**config.mk**
```make
export PLATFORM = asap7
export DESIGN_NAME = sync_launch_flat
export DESIGN_NICKNAME = d
export VERILOG_FILES = /design/src/rtl/sync_launch_pkg.sv /design/src/rtl/sync_launch_if.sv /design/src/rtl/sync_launch_sync_2ff.sv /design/src/rtl/sync_launch.sv /design/src/flat_wrapper.sv
export SDC_FILE = /design/constraint.sdc
export NUM_CORES = 1
export LEC_CHECK = 0
export BUFFER_PORTS_ARGS = -buffer_cell BUFx2_ASAP7_75t_R
export CAP_MARGIN = 20
export CORE_MARGIN = 1
export CORE_UTILIZATION = 57
export CORNER = TC
export CTS_BUF_LIST = BUFx4_ASAP7_75t_R BUFx8_ASAP7_75t_R
export DETAILED_ROUTE_END_ITERATION = 8
export PLACE_DENSITY_LB_ADDON = 0.25
export RECOVER_POWER = 50
export SYNTH_ARGS = -nofsm -noshare
export SYNTH_HDL_FRONTEND = slang
export SYNTH_SLANG_ARGS = --single-unit
```
**constraint.sdc**
```tcl
# times in ps, capacitances in fF
create_clock -name clkA -period 397 [get_ports clkA]
set_input_delay 19.85 -clock clkA [delete_from_list [all_inputs] [get_ports clkA]]
set_output_delay 19.85 -clock clkA [all_outputs]
set_load 2 [all_outputs]
```
**src/rtl/sync_launch_pkg.sv**
```systemverilog
// Shared types and defaults for the clkA->clkB strobe/data launcher.
package sync_launch_pkg;

  localparam int unsigned DEF_N        = 8;
  localparam int unsigned DEF_STB_CYC  = 4;
  localparam int unsigned DEF_HOLD_CYC = 4;

  typedef enum logic [2:0] {
    StIdle,
    StSetup,
    StStrobe,
    StHold,
    StAckLow
  } state_e;

  // Counter must reach max(STB_CYC, HOLD_CYC) - 1 without wrapping.
  function automatic int unsigned cnt_width(int unsigned stb_cyc, int unsigned hold_cyc);
    int unsigned m;
    m = (stb_cyc > hold_cyc) ? stb_cyc : hold_cyc;
    return $clog2(m + 1);
  endfunction

endpackage

```
**src/rtl/sync_launch_if.sv**
```systemverilog
// Source-side valid/ready port plus the held crossing bus, strobe and status flags.
interface sync_launch_if #(
  parameter int unsigned N = sync_launch_pkg::DEF_N
);
  logic [N-1:0] in_data;
  logic         in_valid;
  logic         in_ready;
  logic [N-1:0] data_out;
  logic         stb;
  logic         busy;
  logic         done;

  modport master (
    output in_data, in_valid,
    input  in_ready, data_out, stb, busy, done
  );

  modport slave (
    input  in_data, in_valid,
    output in_ready, data_out, stb, busy, done
  );
endinterface

```
**src/rtl/sync_launch_sync_2ff.sv**
```systemverilog
// Two-stage synchronizer bringing the receiver acknowledge into clkA.
module sync_2ff (
  input  logic clk,
  input  logic rst,
  input  logic d,
  output logic q
);
  logic meta_q;
  logic sync_q;

  always_ff @(posedge clk) begin
    if (rst) begin
      meta_q <= 1'b0;
      sync_q <= 1'b0;
    end else begin
      meta_q <= d;
      sync_q <= meta_q;
    end
  end

  assign q = sync_q;
endmodule

```
**src/rtl/sync_launch.sv**
```systemverilog
// Strobe/data launcher for the clkA->clkB crossing; data is held stable around the strobe.
// SYNC_LAUNCH_ACK_EN selects a four-phase ack handshake instead of fixed strobe/hold timing.
module sync_launch
  import sync_launch_pkg::*;
#(
  parameter int unsigned N        = DEF_N,
  parameter int unsigned STB_CYC  = DEF_STB_CYC,
  parameter int unsigned HOLD_CYC = DEF_HOLD_CYC
) (
  input  logic          clkA,
  input  logic          rst,
  input  logic          ena,
  sync_launch_if.slave  bus,
  input  logic          ack_async
);

  localparam int unsigned CW = cnt_width(STB_CYC, HOLD_CYC);
  localparam logic [CW-1:0] HOLD_LAST = CW'(HOLD_CYC - 1);

  state_e       state_q;
  logic [N-1:0] data_q;
  logic         stb_q;
  logic         busy_q;
  logic         done_q;
  logic [CW-1:0] cnt_q;

`ifdef SYNC_LAUNCH_ACK_EN
  logic ack_s;

  // Free-running so the synchronizer never holds a stale ack across an ena gap.
  sync_2ff u_ack_sync (
    .clk (clkA),
    .rst (rst),
    .d   (ack_async),
    .q   (ack_s)
  );
`else
  localparam logic [CW-1:0] STB_LAST = CW'(STB_CYC - 1);
  logic unused_ack;
  assign unused_ack = ack_async;
`endif

  assign bus.in_ready = ena & (state_q == StIdle);
  assign bus.data_out = data_q;
  assign bus.stb      = stb_q;
  assign bus.busy     = busy_q;
  assign bus.done     = done_q;

  always_ff @(posedge clkA) begin
    if (rst) begin
      state_q <= StIdle;
      data_q  <= '0;
      stb_q   <= 1'b0;
      busy_q  <= 1'b0;
      done_q  <= 1'b0;
      cnt_q   <= '0;
    end else if (ena) begin
      done_q <= 1'b0;
      unique case (state_q)
        StIdle: begin
          if (bus.in_valid) begin
            data_q  <= bus.in_data;
            busy_q  <= 1'b1;
            state_q <= StSetup;
          end
        end
        StSetup: begin
`ifdef SYNC_LAUNCH_ACK_EN
          // A leftover ack from the previous transfer must clear before strobing.
          if (!ack_s) begin
            stb_q   <= 1'b1;
            cnt_q   <= '0;
            state_q <= StStrobe;
          end
`else
          stb_q   <= 1'b1;
          cnt_q   <= '0;
          state_q <= StStrobe;
`endif
        end
        StStrobe: begin
`ifdef SYNC_LAUNCH_ACK_EN
          if (ack_s) begin
            stb_q   <= 1'b0;
            cnt_q   <= '0;
            state_q <= StAckLow;
          end
`else
          if (cnt_q == STB_LAST) begin
            stb_q   <= 1'b0;
            cnt_q   <= '0;
            state_q <= StHold;
          end else begin
            cnt_q <= cnt_q + 1'b1;
          end
`endif
        end
        StHold: begin
          if (cnt_q == HOLD_LAST) begin
            done_q  <= 1'b1;
            busy_q  <= 1'b0;
            cnt_q   <= '0;
            state_q <= StIdle;
          end else begin
            cnt_q <= cnt_q + 1'b1;
          end
        end
`ifdef SYNC_LAUNCH_ACK_EN
        StAckLow: begin
          if (!ack_s) begin
            done_q  <= 1'b1;
            busy_q  <= 1'b0;
            state_q <= StIdle;
          end
        end
`endif
        default: begin
          stb_q   <= 1'b0;
          busy_q  <= 1'b0;
          cnt_q   <= '0;
          state_q <= StIdle;
        end
      endcase
    end
  end

endmodule

```
**src/flat_wrapper.sv**
```systemverilog
// flat-port wrapper written by rule: the top's interface ports become plain ports
module sync_launch_flat import sync_launch_pkg::*;
#(
  parameter int unsigned N        = DEF_N,
  parameter int unsigned STB_CYC  = DEF_STB_CYC,
  parameter int unsigned HOLD_CYC = DEF_HOLD_CYC
)
  (clkA, rst, ena, ack_async, bus_in_data, bus_in_valid, bus_in_ready, bus_data_out, bus_stb, bus_busy, bus_done);
  sync_launch_if #(.N(N)) bus_i ();
  input  logic clkA;
  input  logic rst;
  input  logic ena;
  input  logic ack_async;
  input wire logic [$bits(bus_i.in_data)-1:0] bus_in_data;
  input wire logic [$bits(bus_i.in_valid)-1:0] bus_in_valid;
  output wire logic [$bits(bus_i.in_ready)-1:0] bus_in_ready;
  output wire logic [$bits(bus_i.data_out)-1:0] bus_data_out;
  output wire logic [$bits(bus_i.stb)-1:0] bus_stb;
  output wire logic [$bits(bus_i.busy)-1:0] bus_busy;
  output wire logic [$bits(bus_i.done)-1:0] bus_done;
  assign bus_i.in_data = bus_in_data;
  assign bus_i.in_valid = bus_in_valid;
  assign bus_in_ready = bus_i.in_ready;
  assign bus_data_out = bus_i.data_out;
  assign bus_stb = bus_i.stb;
  assign bus_busy = bus_i.busy;
  assign bus_done = bus_i.done;
  sync_launch #(.N(N), .STB_CYC(STB_CYC), .HOLD_CYC(HOLD_CYC)) u_core (.clkA(clkA), .rst(rst), .ena(ena), .bus(bus_i), .ack_async(ack_async));
endmodule
```
==> flow_summary.toml, run 1 <==
[outcome]
status = "finished, final reports clean"

[power]
ir_worst_vdd_uv = 2650
p_leak_uw = 0.0112
cellPowerDensity_mw_per_mm2 = 7380

[final_layout]
finish.net_count = 120
stdcell_area_um2 = 13.4
syn2layout_area_growth_pct = 22.6
drive_gt1_share_pct = 49.5
diodes = 0
final_util_pct = 76.8

[detailed_routing]
drt-initial-drc-count = 17
drtAntennaViolNets = 0
wl_um = 181
viasPerCell = 5.76
firstDrtPassIters = 2
wl_per_cell_um = 1.34
drc = 0
vias = 777

[setup_path]
critical_path_class = "reg -> out"
critPathBufInv = 1
cp.depth = 2
start_kind = "flop"
cp.required_ps = 377
cpLargestDelayFamily = "flip-flops"
end_kind = "output pin"
critical-path-slowest-cell = "DFFHQNx1"
worstPathMaxFanout = 8
regToRegEndpoint = "u_core.state_q[0]"
rr_startpoint = "u_core.state_q[1]"
reg2reg_depth = 3
worstPathCellList = "AND3x4 > BUFx2"
cp.arrival_ps = 195
cpPeakStageDelay_ps = 79
r2r_slack_ps = 184

[place]
gp_congestion = 0.523
dp_hpwl_um = 142
pre_cts_slack_ps = 185
port_buffers = 23
post_dp_cell_area_um2 = 13.1

[yosys]
synth-seq-area-share_pct = 42.6
synth_nets = 95
yosysUniqueCellTypes = 22
synth_warnings = 1
synth_cells = 82
synthesis.area_um2 = 11.0
postSynthAreaPerCell_um2 = 0.134
synth_seq_cells = 16

[sta]
drv_slew = 0
setup_viol = 0
postLayoutSetupSlackWorst_ps = 182
hold_viol = 0
max_slew_margin_pct = 78.1
fin_setup_tns_ps = 0
worst_slew_pin_slew_ps = 70.2
max_freq_mhz = 4650
fin_crit_ps = 215
post-route-period-util_pct = 54.2
rsz0062_at_grt = "no"
clock_skew_ps = 2.24

[global_routing]
grt.total_usage_pct = 5.67
overflow = 0
grt_pass1_vias = 768
grt_max_degree = 13
grt_pass1_wl_um = 309

[cts]
cts_num_sinks = 16
cts_buffers = 3
clk_path_buf_depth = 2
clock_latency_ps = 49
path_clk_slew_ps = 19
cts-root-buf = "BUFx4"
htree_levels = 1
cts_repair_resize_count = 0
cts_tree = "done"

[die]
ioPinCount = 25
initial_core_util_pct = 62.7
die_h_um = 6.39
core_um2 = 17.5
die_w_um = 6.39
dieArea_um2 = 40.8
num_rows = 15

[min_path]
whs_path_depth = 2
hold_start = "bus_in_data[5]"
hold_end = "u_core.bus.data_out[5]"
hold_path_class = "in -> reg"

[job]
drv_cap = 0
==> metal layers <==
layer / GRT usage (%) / wire length [um] / up-vias
M1: - / - / 321
M2: 13.1 / 71 / 393
M3: 10.5 / 83 / 53
M4: 2.35 / 17 / 10
M5: 1.98 / 9 / 0
M6: 0 / 0 / 0
M7: 0 / 0 / -
==> through the flow <==
step                power (uW)  hold slack, ps  std cells
finish                    99.2            1.76        135
global route               101            1.20        135
detailed placement        73.4            43.3        131
floorplan                 68.7            32.8         82
global placement          73.2            42.3        131
CTS                       99.7            1.74        135
==> sequential cells by signal, summed over array words and instances, names as in the netlist <==
| name | count |
|---|---|
| u_core.bus.stb | 1 |
| u_core.cnt_q | 3 |
| u_core.bus.data_out | 8 |
| u_core.state_q | 2 |
| u_core.bus.done | 1 |
| u_core.bus.busy | 1 |
==> how the worst max path moves through the flow <==
stage	to	from
final	bus_in_ready	u_core.state_q[1]
after global routing	bus_in_ready	u_core.state_q[1]
after CTS	bus_in_ready	u_core.state_q[1]
after detailed placement	u_core.bus.data_out[1]	u_core.state_q[1]
after global placement	u_core.bus.data_out[0]	u_core.state_q[1]
after floorplan	u_core.bus.data_out[0]	u_core.state_q[0]
==> cells in the final DEF, fill, tap and decap left out <==
cell,n
OR3x1,2
INVx1,18
AND4x1,1
OA31x2,2
AOI211x1,3
AND3x4,1
NOR2x1,2
DFFHQNx1,16
OA21x2,2
BUFx4,3
AND5x1,2
AOI21x1,2
NAND2x1,2
AND3x1,1
OA211x2,9
OAI22x1,1
OR2x2,9
AO21x1,3
BUFx2,24
NAND2x2,1
AND4x2,1
==> cells in the mapped netlist <==
cell / count / share of area [%]
BUFx6f: 2 / 2.7
NAND2x1: 2 / 1.6
AND3x1: 1 / 0.80
BUFx2: 2 / 1.3
OA21x2: 2 / 1.9
AND5x1: 2 / 2.1
AND3x4: 1 / 1.9
AND4x2: 1 / 1.1
OAI22x1: 1 / 1.3
OR3x1: 2 / 1.6
OA211x2: 9 / 9.6
AND4x1: 1 / 0.93
NAND2x2: 1 / 1.3
OR2x2: 9 / 7.2
AO21x1: 3 / 2.4
DFFHQNx1: 16 / 43
AOI211x1: 3 / 4.8
INVx1: 17 / 6.8
OA31x2: 2 / 4.0
AOI21x1: 2 / 2.1
NOR2x1: 2 / 1.6
INVx2: 1 / 0.53
==> cells by family after synthesis <==
kind of cell    after synthesis  synth area share [%]
simple gates                 22                  20.1
buf+inv                      22                  11.3
compound gates               22                  26.1
flops                        16                  42.6
==> cell type report <==
type                       count  area, um2
clock buffer                   3      0.306
fill                          84       4.05
inverter                      18      0.787
multi-input combinational     44       5.06
sequential                    16       4.67
tap                           30      0.875
timing repair buffer          24       1.75
==> worst reg2reg max path, stage delays in order (launching register included) <==
cell and delay [ps]:
DFFHQNx1 79, INVx1 39, AND5x1 52, OA31x2 34
==> repair_timing <==
item,4_1_cts,5_1_grt
endpoints found under the hold margin,3,0
setup buffers,0,0
hold buffers,1,0
==> where the power goes <==
part / internal (uW) / switching (uW)
Sequential: 51.3 / 1.71
Combinational: 10.1 / 8.63
Clock: 13.7 / 13.8
(Power assumes the default switching activity.)
==> run 2, diff against run 1 <==
- CORE_UTILIZATION: 57 -> 48
- clock period: 397 -> 190 ps (I/O delays scaled with it)
==> run 2 against run 1 <==
  * Power grew 140%
  * Flip-flop and latch count is the same
  * Die area grew 13%
  * Critical endpoint is now u_core.cnt_q[2]
  * Worst hold slack lost 0.18 ps
  * Highest routed layer unchanged
==> flow_summary.toml, run 2 (synthesis gave the netlist of run 1 again) <==
[setup_path]
cpPeakStageDelay_ps = 63
crit_path_end = "u_core.cnt_q[2]"
rr_startpoint = "u_core.state_q[1]"
cp.arrival_ps = 234
reg2reg_depth = 5
end_kind = "flop"
critical_path_class = "reg -> reg"
critical-path-slowest-cell = "DFFHQNx1"
critPathBufInv = 2
cp.depth = 5
start_kind = "flop"
worstPathCellList = "BUFx6f > BUFx6f > OR3x1 > OA21x2 > OA211x2"
cp.required_ps = 237
worstPathMaxFanout = 4
regToRegEndpoint = "u_core.cnt_q[2]"
cpMostUsedCell = "BUFx6f"
setup.worst_path.start = "u_core.state_q[1]"
r2r_slack_ps = 3
cpLargestDelayFamily = "flip-flops"

[global_routing]
grt_max_degree = 13
overflow = 0
grt_pass1_wl_um = 351
grt.total_usage_pct = 6.12
grt_pass1_vias = 901

[cts]
cts_buffers = 3
clock_latency_ps = 50
cts_tree = "done"
cts_num_sinks = 16
cts-root-buf = "BUFx4"
path_clk_slew_ps = 19
clk_path_buf_depth = 2
htree_levels = 1

[sta]
fin_setup_tns_ps = 0
setup_viol = 0
fin_crit_ps = 187
hold_viol = 0
whs_ps = 1.58
max_slew_margin_pct = 78.4
clock_skew_ps = 1.77
post-route-period-util_pct = 98.6
worst_slew_pin_slew_ps = 69.2
max_freq_mhz = 5340
drv_slew = 0
rsz0062_at_grt = "yes"

[die]
core_um2 = 21.8
die_w_um = 6.78
initial_core_util_pct = 50.3
num_rows = 17
dieArea_um2 = 46.0
ioPinCount = 25
die_h_um = 6.78

[detailed_routing]
vias = 880
wl_m3_um = 99
m4_length_um = 17
drt-initial-drc-count = 23
viasPerCell = 5.37
wl_per_cell_um = 1.25
drtAntennaViolNets = 0
drt-m2-wl_um = 78
firstDrtPassIters = 2
wl_um = 205
drc = 0

[final_layout]
diodes = 0
syn2layout_area_growth_pct = 46.3
finish.net_count = 144
fin_cells = 164
fillers = 110
layout_common_cells = "33 x BUFx2, 16 x INVx1, 16 x DFFHQNx1"
drive_gt1_share_pct = 60.8
largest_register_ffs = 8
final_common_cell = "BUFx2"

[job]
drv_cap = 0

[place]
port_buffers = 23
gp_congestion = 0.499
dp_hpwl_um = 152
placed_cells = 147

[power]
p_switching_uw = 55.8
p_sw_share_pct = 23.3
clock_power_share_pct = 32.5
ir_worst_vdd_uv = 6980
p_int_uw = 183
pwr-share-seq_pct = 45.9
cellPowerDensity_mw_per_mm2 = 14900
power_frac_comb_pct = 21.6
p_leak_uw = 0.0155

[min_path]
hold_start = "rst"
hold_path_class = "in -> reg"

[outcome]
status = "finished, final reports clean"
-- run 2: worst min-delay path, stage by stage --
cell and delay [ps]:
BUFx2 13, BUFx2 19, AO21x1 15, AOI211x1 8
-- run 2: worst min-delay path by stage --
stage | endpoint | slack [ps] | depth (start not counted)
6_report | u_core.bus.stb | 2 | 4
5_1_grt | u_core.bus.stb | 1 | 4
4_1_cts | u_core.bus.stb | 1 | 4
3_5_place_dp | u_core.bus.busy | 33 | 2
3_3_place_gp | u_core.cnt_q[0] | 32 | 2
2_1_floorplan | u_core.bus.busy | 22 | 2
-- run 2: cell type report --
cell class                 count  area (um2)  area share [%]
tap                           34       0.991            6.18
multi-input combinational     44        5.06            31.5
sequential                    16        4.67            29.1
inverter                      18       0.831            5.18
timing repair buffer          48        4.01            25.0
clock buffer                   4       0.481            3.00
-- run 2: what timing repair did --
action	in CTS	in global routing
hold buffers	11	0
cloned	0	0
gates resized for setup	0	7
pin swaps	1	1
setup endpoints to repair	10	13
setup buffers	1	1
endpoints found under the hold margin	12	0
-- run 2: power groups by stage --
stage / sequential (uW) / combinational [uW] / clock (uW)
2_1_floorplan: 113 / 30.2 / 0
3_3_place_gp: 114 / 44.4 / 0
3_5_place_dp: 114 / 44.9 / 0
4_1_cts: 110 / 50.0 / 78.8
5_1_grt: 110 / 53.9 / 82.0
6_report: 110 / 51.7 / 77.6
-- run 2: routing by layer --
metal	global-route usage, %	share of wire, %	vias to the layer above
M7	0	0	-
M4	2.89	8.3	15
M1	-	-	370
M5	2.27	4.4	0
M3	12.7	48	42
M2	11.9	38	453
M6	0	0	0
-- run 2: stage by stage --
stage	power, uW	instance area [um2]	setup slack [ps]	utilization (%)
4_1_cts	238	15.8	2.12	72.4
6_report	239	16.0	2.69	73.5
3_5_place_dp	159	14.4	-10.2	65.8
2_1_floorplan	144	11.0	0.00840	-
3_3_place_gp	158	14.4	-8.42	65.8
5_1_grt	246	16.0	-2.57	73.5
==> run 3, diff against run 2 <==
- CORE_UTILIZATION: 48 -> 53
- clock period: 190 -> 200 ps (I/O delays scaled with it)
==> run 3 against run 2 <==
  * Worst hold slack gained 0.98 ps
  * Cell count shrank 6.7%
  * Die area shrank 6.7%
  * Critical path type is now reg -> out
  * Critical endpoint is now bus_in_ready
  * Largest power group unchanged
==> flow_summary.toml, run 3 (synthesis gave the netlist of run 1 again) <==
[place]
gp_congestion = 0.482
port_buffers = 23
dp_hpwl_um = 148
placed_cells = 138
post_dp_cell_area_um2 = 13.6
pre_cts_slack_ps = 7.33

[sta]
fin_crit_ps = 195
drv_slew = 0
worst_slew_pin_slew_ps = 71.1
post-route-period-util_pct = 97.4
fin_setup_tns_ps = 0
setup_viol = 0
max_freq_mhz = 5130
hold_viol = 0
postLayoutSetupSlackWorst_ps = 5.15
rsz0062_at_grt = "no"
max_slew_margin_pct = 77.8
clock_skew_ps = 1.88

[die]
dieArea_um2 = 42.9
die_w_um = 6.55
initial_core_util_pct = 56.6
num_rows = 16
die_h_um = 6.55
core_um2 = 19.4
ioPinCount = 25

[global_routing]
overflow = 0
grt_pass1_vias = 845
gr-usage-m3_pct = 13.0
grt_use_m4_pct = 1.70
grt_pass1_wl_um = 351
grt.total_usage_pct = 6.48
top_usage_layer = "M2"
grt_max_degree = 13
gr-usage-m2_pct = 13.4

[detailed_routing]
wl_per_cell_um = 1.33
firstDrtPassIters = 2
wl_m3_um = 97
drt-m2-wl_um = 80
wl_um = 204
m4_length_um = 13
viasPerCell = 5.48
drtAntennaViolNets = 0
drc = 0
vias = 839
drt-initial-drc-count = 6

[final_layout]
stdcell_area_um2 = 14.9
fin_cells = 153
finish.net_count = 135
final_common_cell = "BUFx2"
fillers = 102
layout_common_cells = "34 x BUFx2, 17 x INVx1, 16 x DFFHQNx1"
largest_register_ffs = 8
diodes = 0
drive_gt1_share_pct = 57.0
syn2layout_area_growth_pct = 35.5

[power]
power_frac_comb_pct = 19.6
p_leak_uw = 0.0131
clock_power_share_pct = 33.4
ir_worst_vdd_uv = 6030
pwr-share-seq_pct = 47.0
p_switching_uw = 52.3
p_sw_share_pct = 23.6
p_int_uw = 169
cellPowerDensity_mw_per_mm2 = 14900

[cts]
cts_setup_buffers = 0
cts-root-buf = "BUFx4"
cts_repair_resize_count = 0
cts_buffers = 3
cts_num_sinks = 16
clock_latency_ps = 50
cts_tree = "done"
path_clk_slew_ps = 19
clk_path_buf_depth = 2
htree_levels = 1

[setup_path]
end_kind = "output pin"
worstPathMaxFanout = 5
cpPeakStageDelay_ps = 69
cp.arrival_ps = 185
critical-path-slowest-cell = "DFFHQNx1"
start_kind = "flop"
critical_path_class = "reg -> out"
cp.required_ps = 190
worstPathCellList = "AND3x4 > BUFx2"

[job]
drv_cap = 0

[min_path]
hold_path_class = "in -> reg"

[outcome]
status = "finished, final reports clean"
run 3: changes by cell type in the layout (fill, tap and decap cells not counted):
cell / delta
BUFx3: -5
BUFx6f: -5
BUFx2: +1
INVx1: +1
INVx3: -1
run 3: power by group through the flow:
| stage | logic (uW) | registers, uW | clock network, uW |
|---|---|---|---|
| finish | 43.4 | 104 | 74.1 |
| global route | 45.6 | 104 | 76.5 |
| CTS | 43.5 | 104 | 73.8 |
| detailed placement | 39.7 | 108 | 0 |
| global placement | 39.3 | 108 | 0 |
| floorplan | 28.7 | 108 | 0 |
run 3: area by class of cell:
cell class | count | area [um2] | area share [%]
multi-input cells | 44 | 5.06 | 34.1
flip-flops and latches | 16 | 4.67 | 31.4
repair buffers | 39 | 2.92 | 19.6
well taps | 32 | 0.933 | 6.28
inverters | 18 | 0.802 | 5.40
clock buffers | 4 | 0.481 | 3.24
run 3: worst paths after layout:
check | from | to | slack [ps] | depth (start not counted)
setup / recovery | u_core.state_q[0] | bus_in_ready | 5 | 2
hold / removal | rst | u_core.bus.stb | 3 | 4
setup reg to reg | u_core.state_q[0] | u_core.bus.data_out[7] | 9 | 3
hold reg to reg | u_core.bus.stb | u_core.bus.stb | 62 | 1
run 3: layer usage:
layer,vias up,part of all wire [%]
M5,2,5.9
M1,352,-
M3,43,48
M4,18,6.4
M2,424,39
M7,-,0
M6,0,0
run 3: timing repair:
item / CTS / global route
endpoints found under the setup margin: 0 / 0
hold endpoints to repair: 12 / 0
hold buffers: 11 / 0
run 3: through the flow:
step	power [uW]	util, %	hold WS, ps
floorplan	136	-	22.9
global placement	147	70.1	32.6
detailed placement	148	70.1	33.0
CTS	222	76.7	2.50
global route	227	76.7	3.67
finish	222	76.7	2.57
run 3: worst max-delay path, delay by kind of cell (launching register included):
kind                   cells  cell delay, ps
flip-flops                 1              69
AND/OR/NAND/NOR            1              42
buffers and inverters      1              23
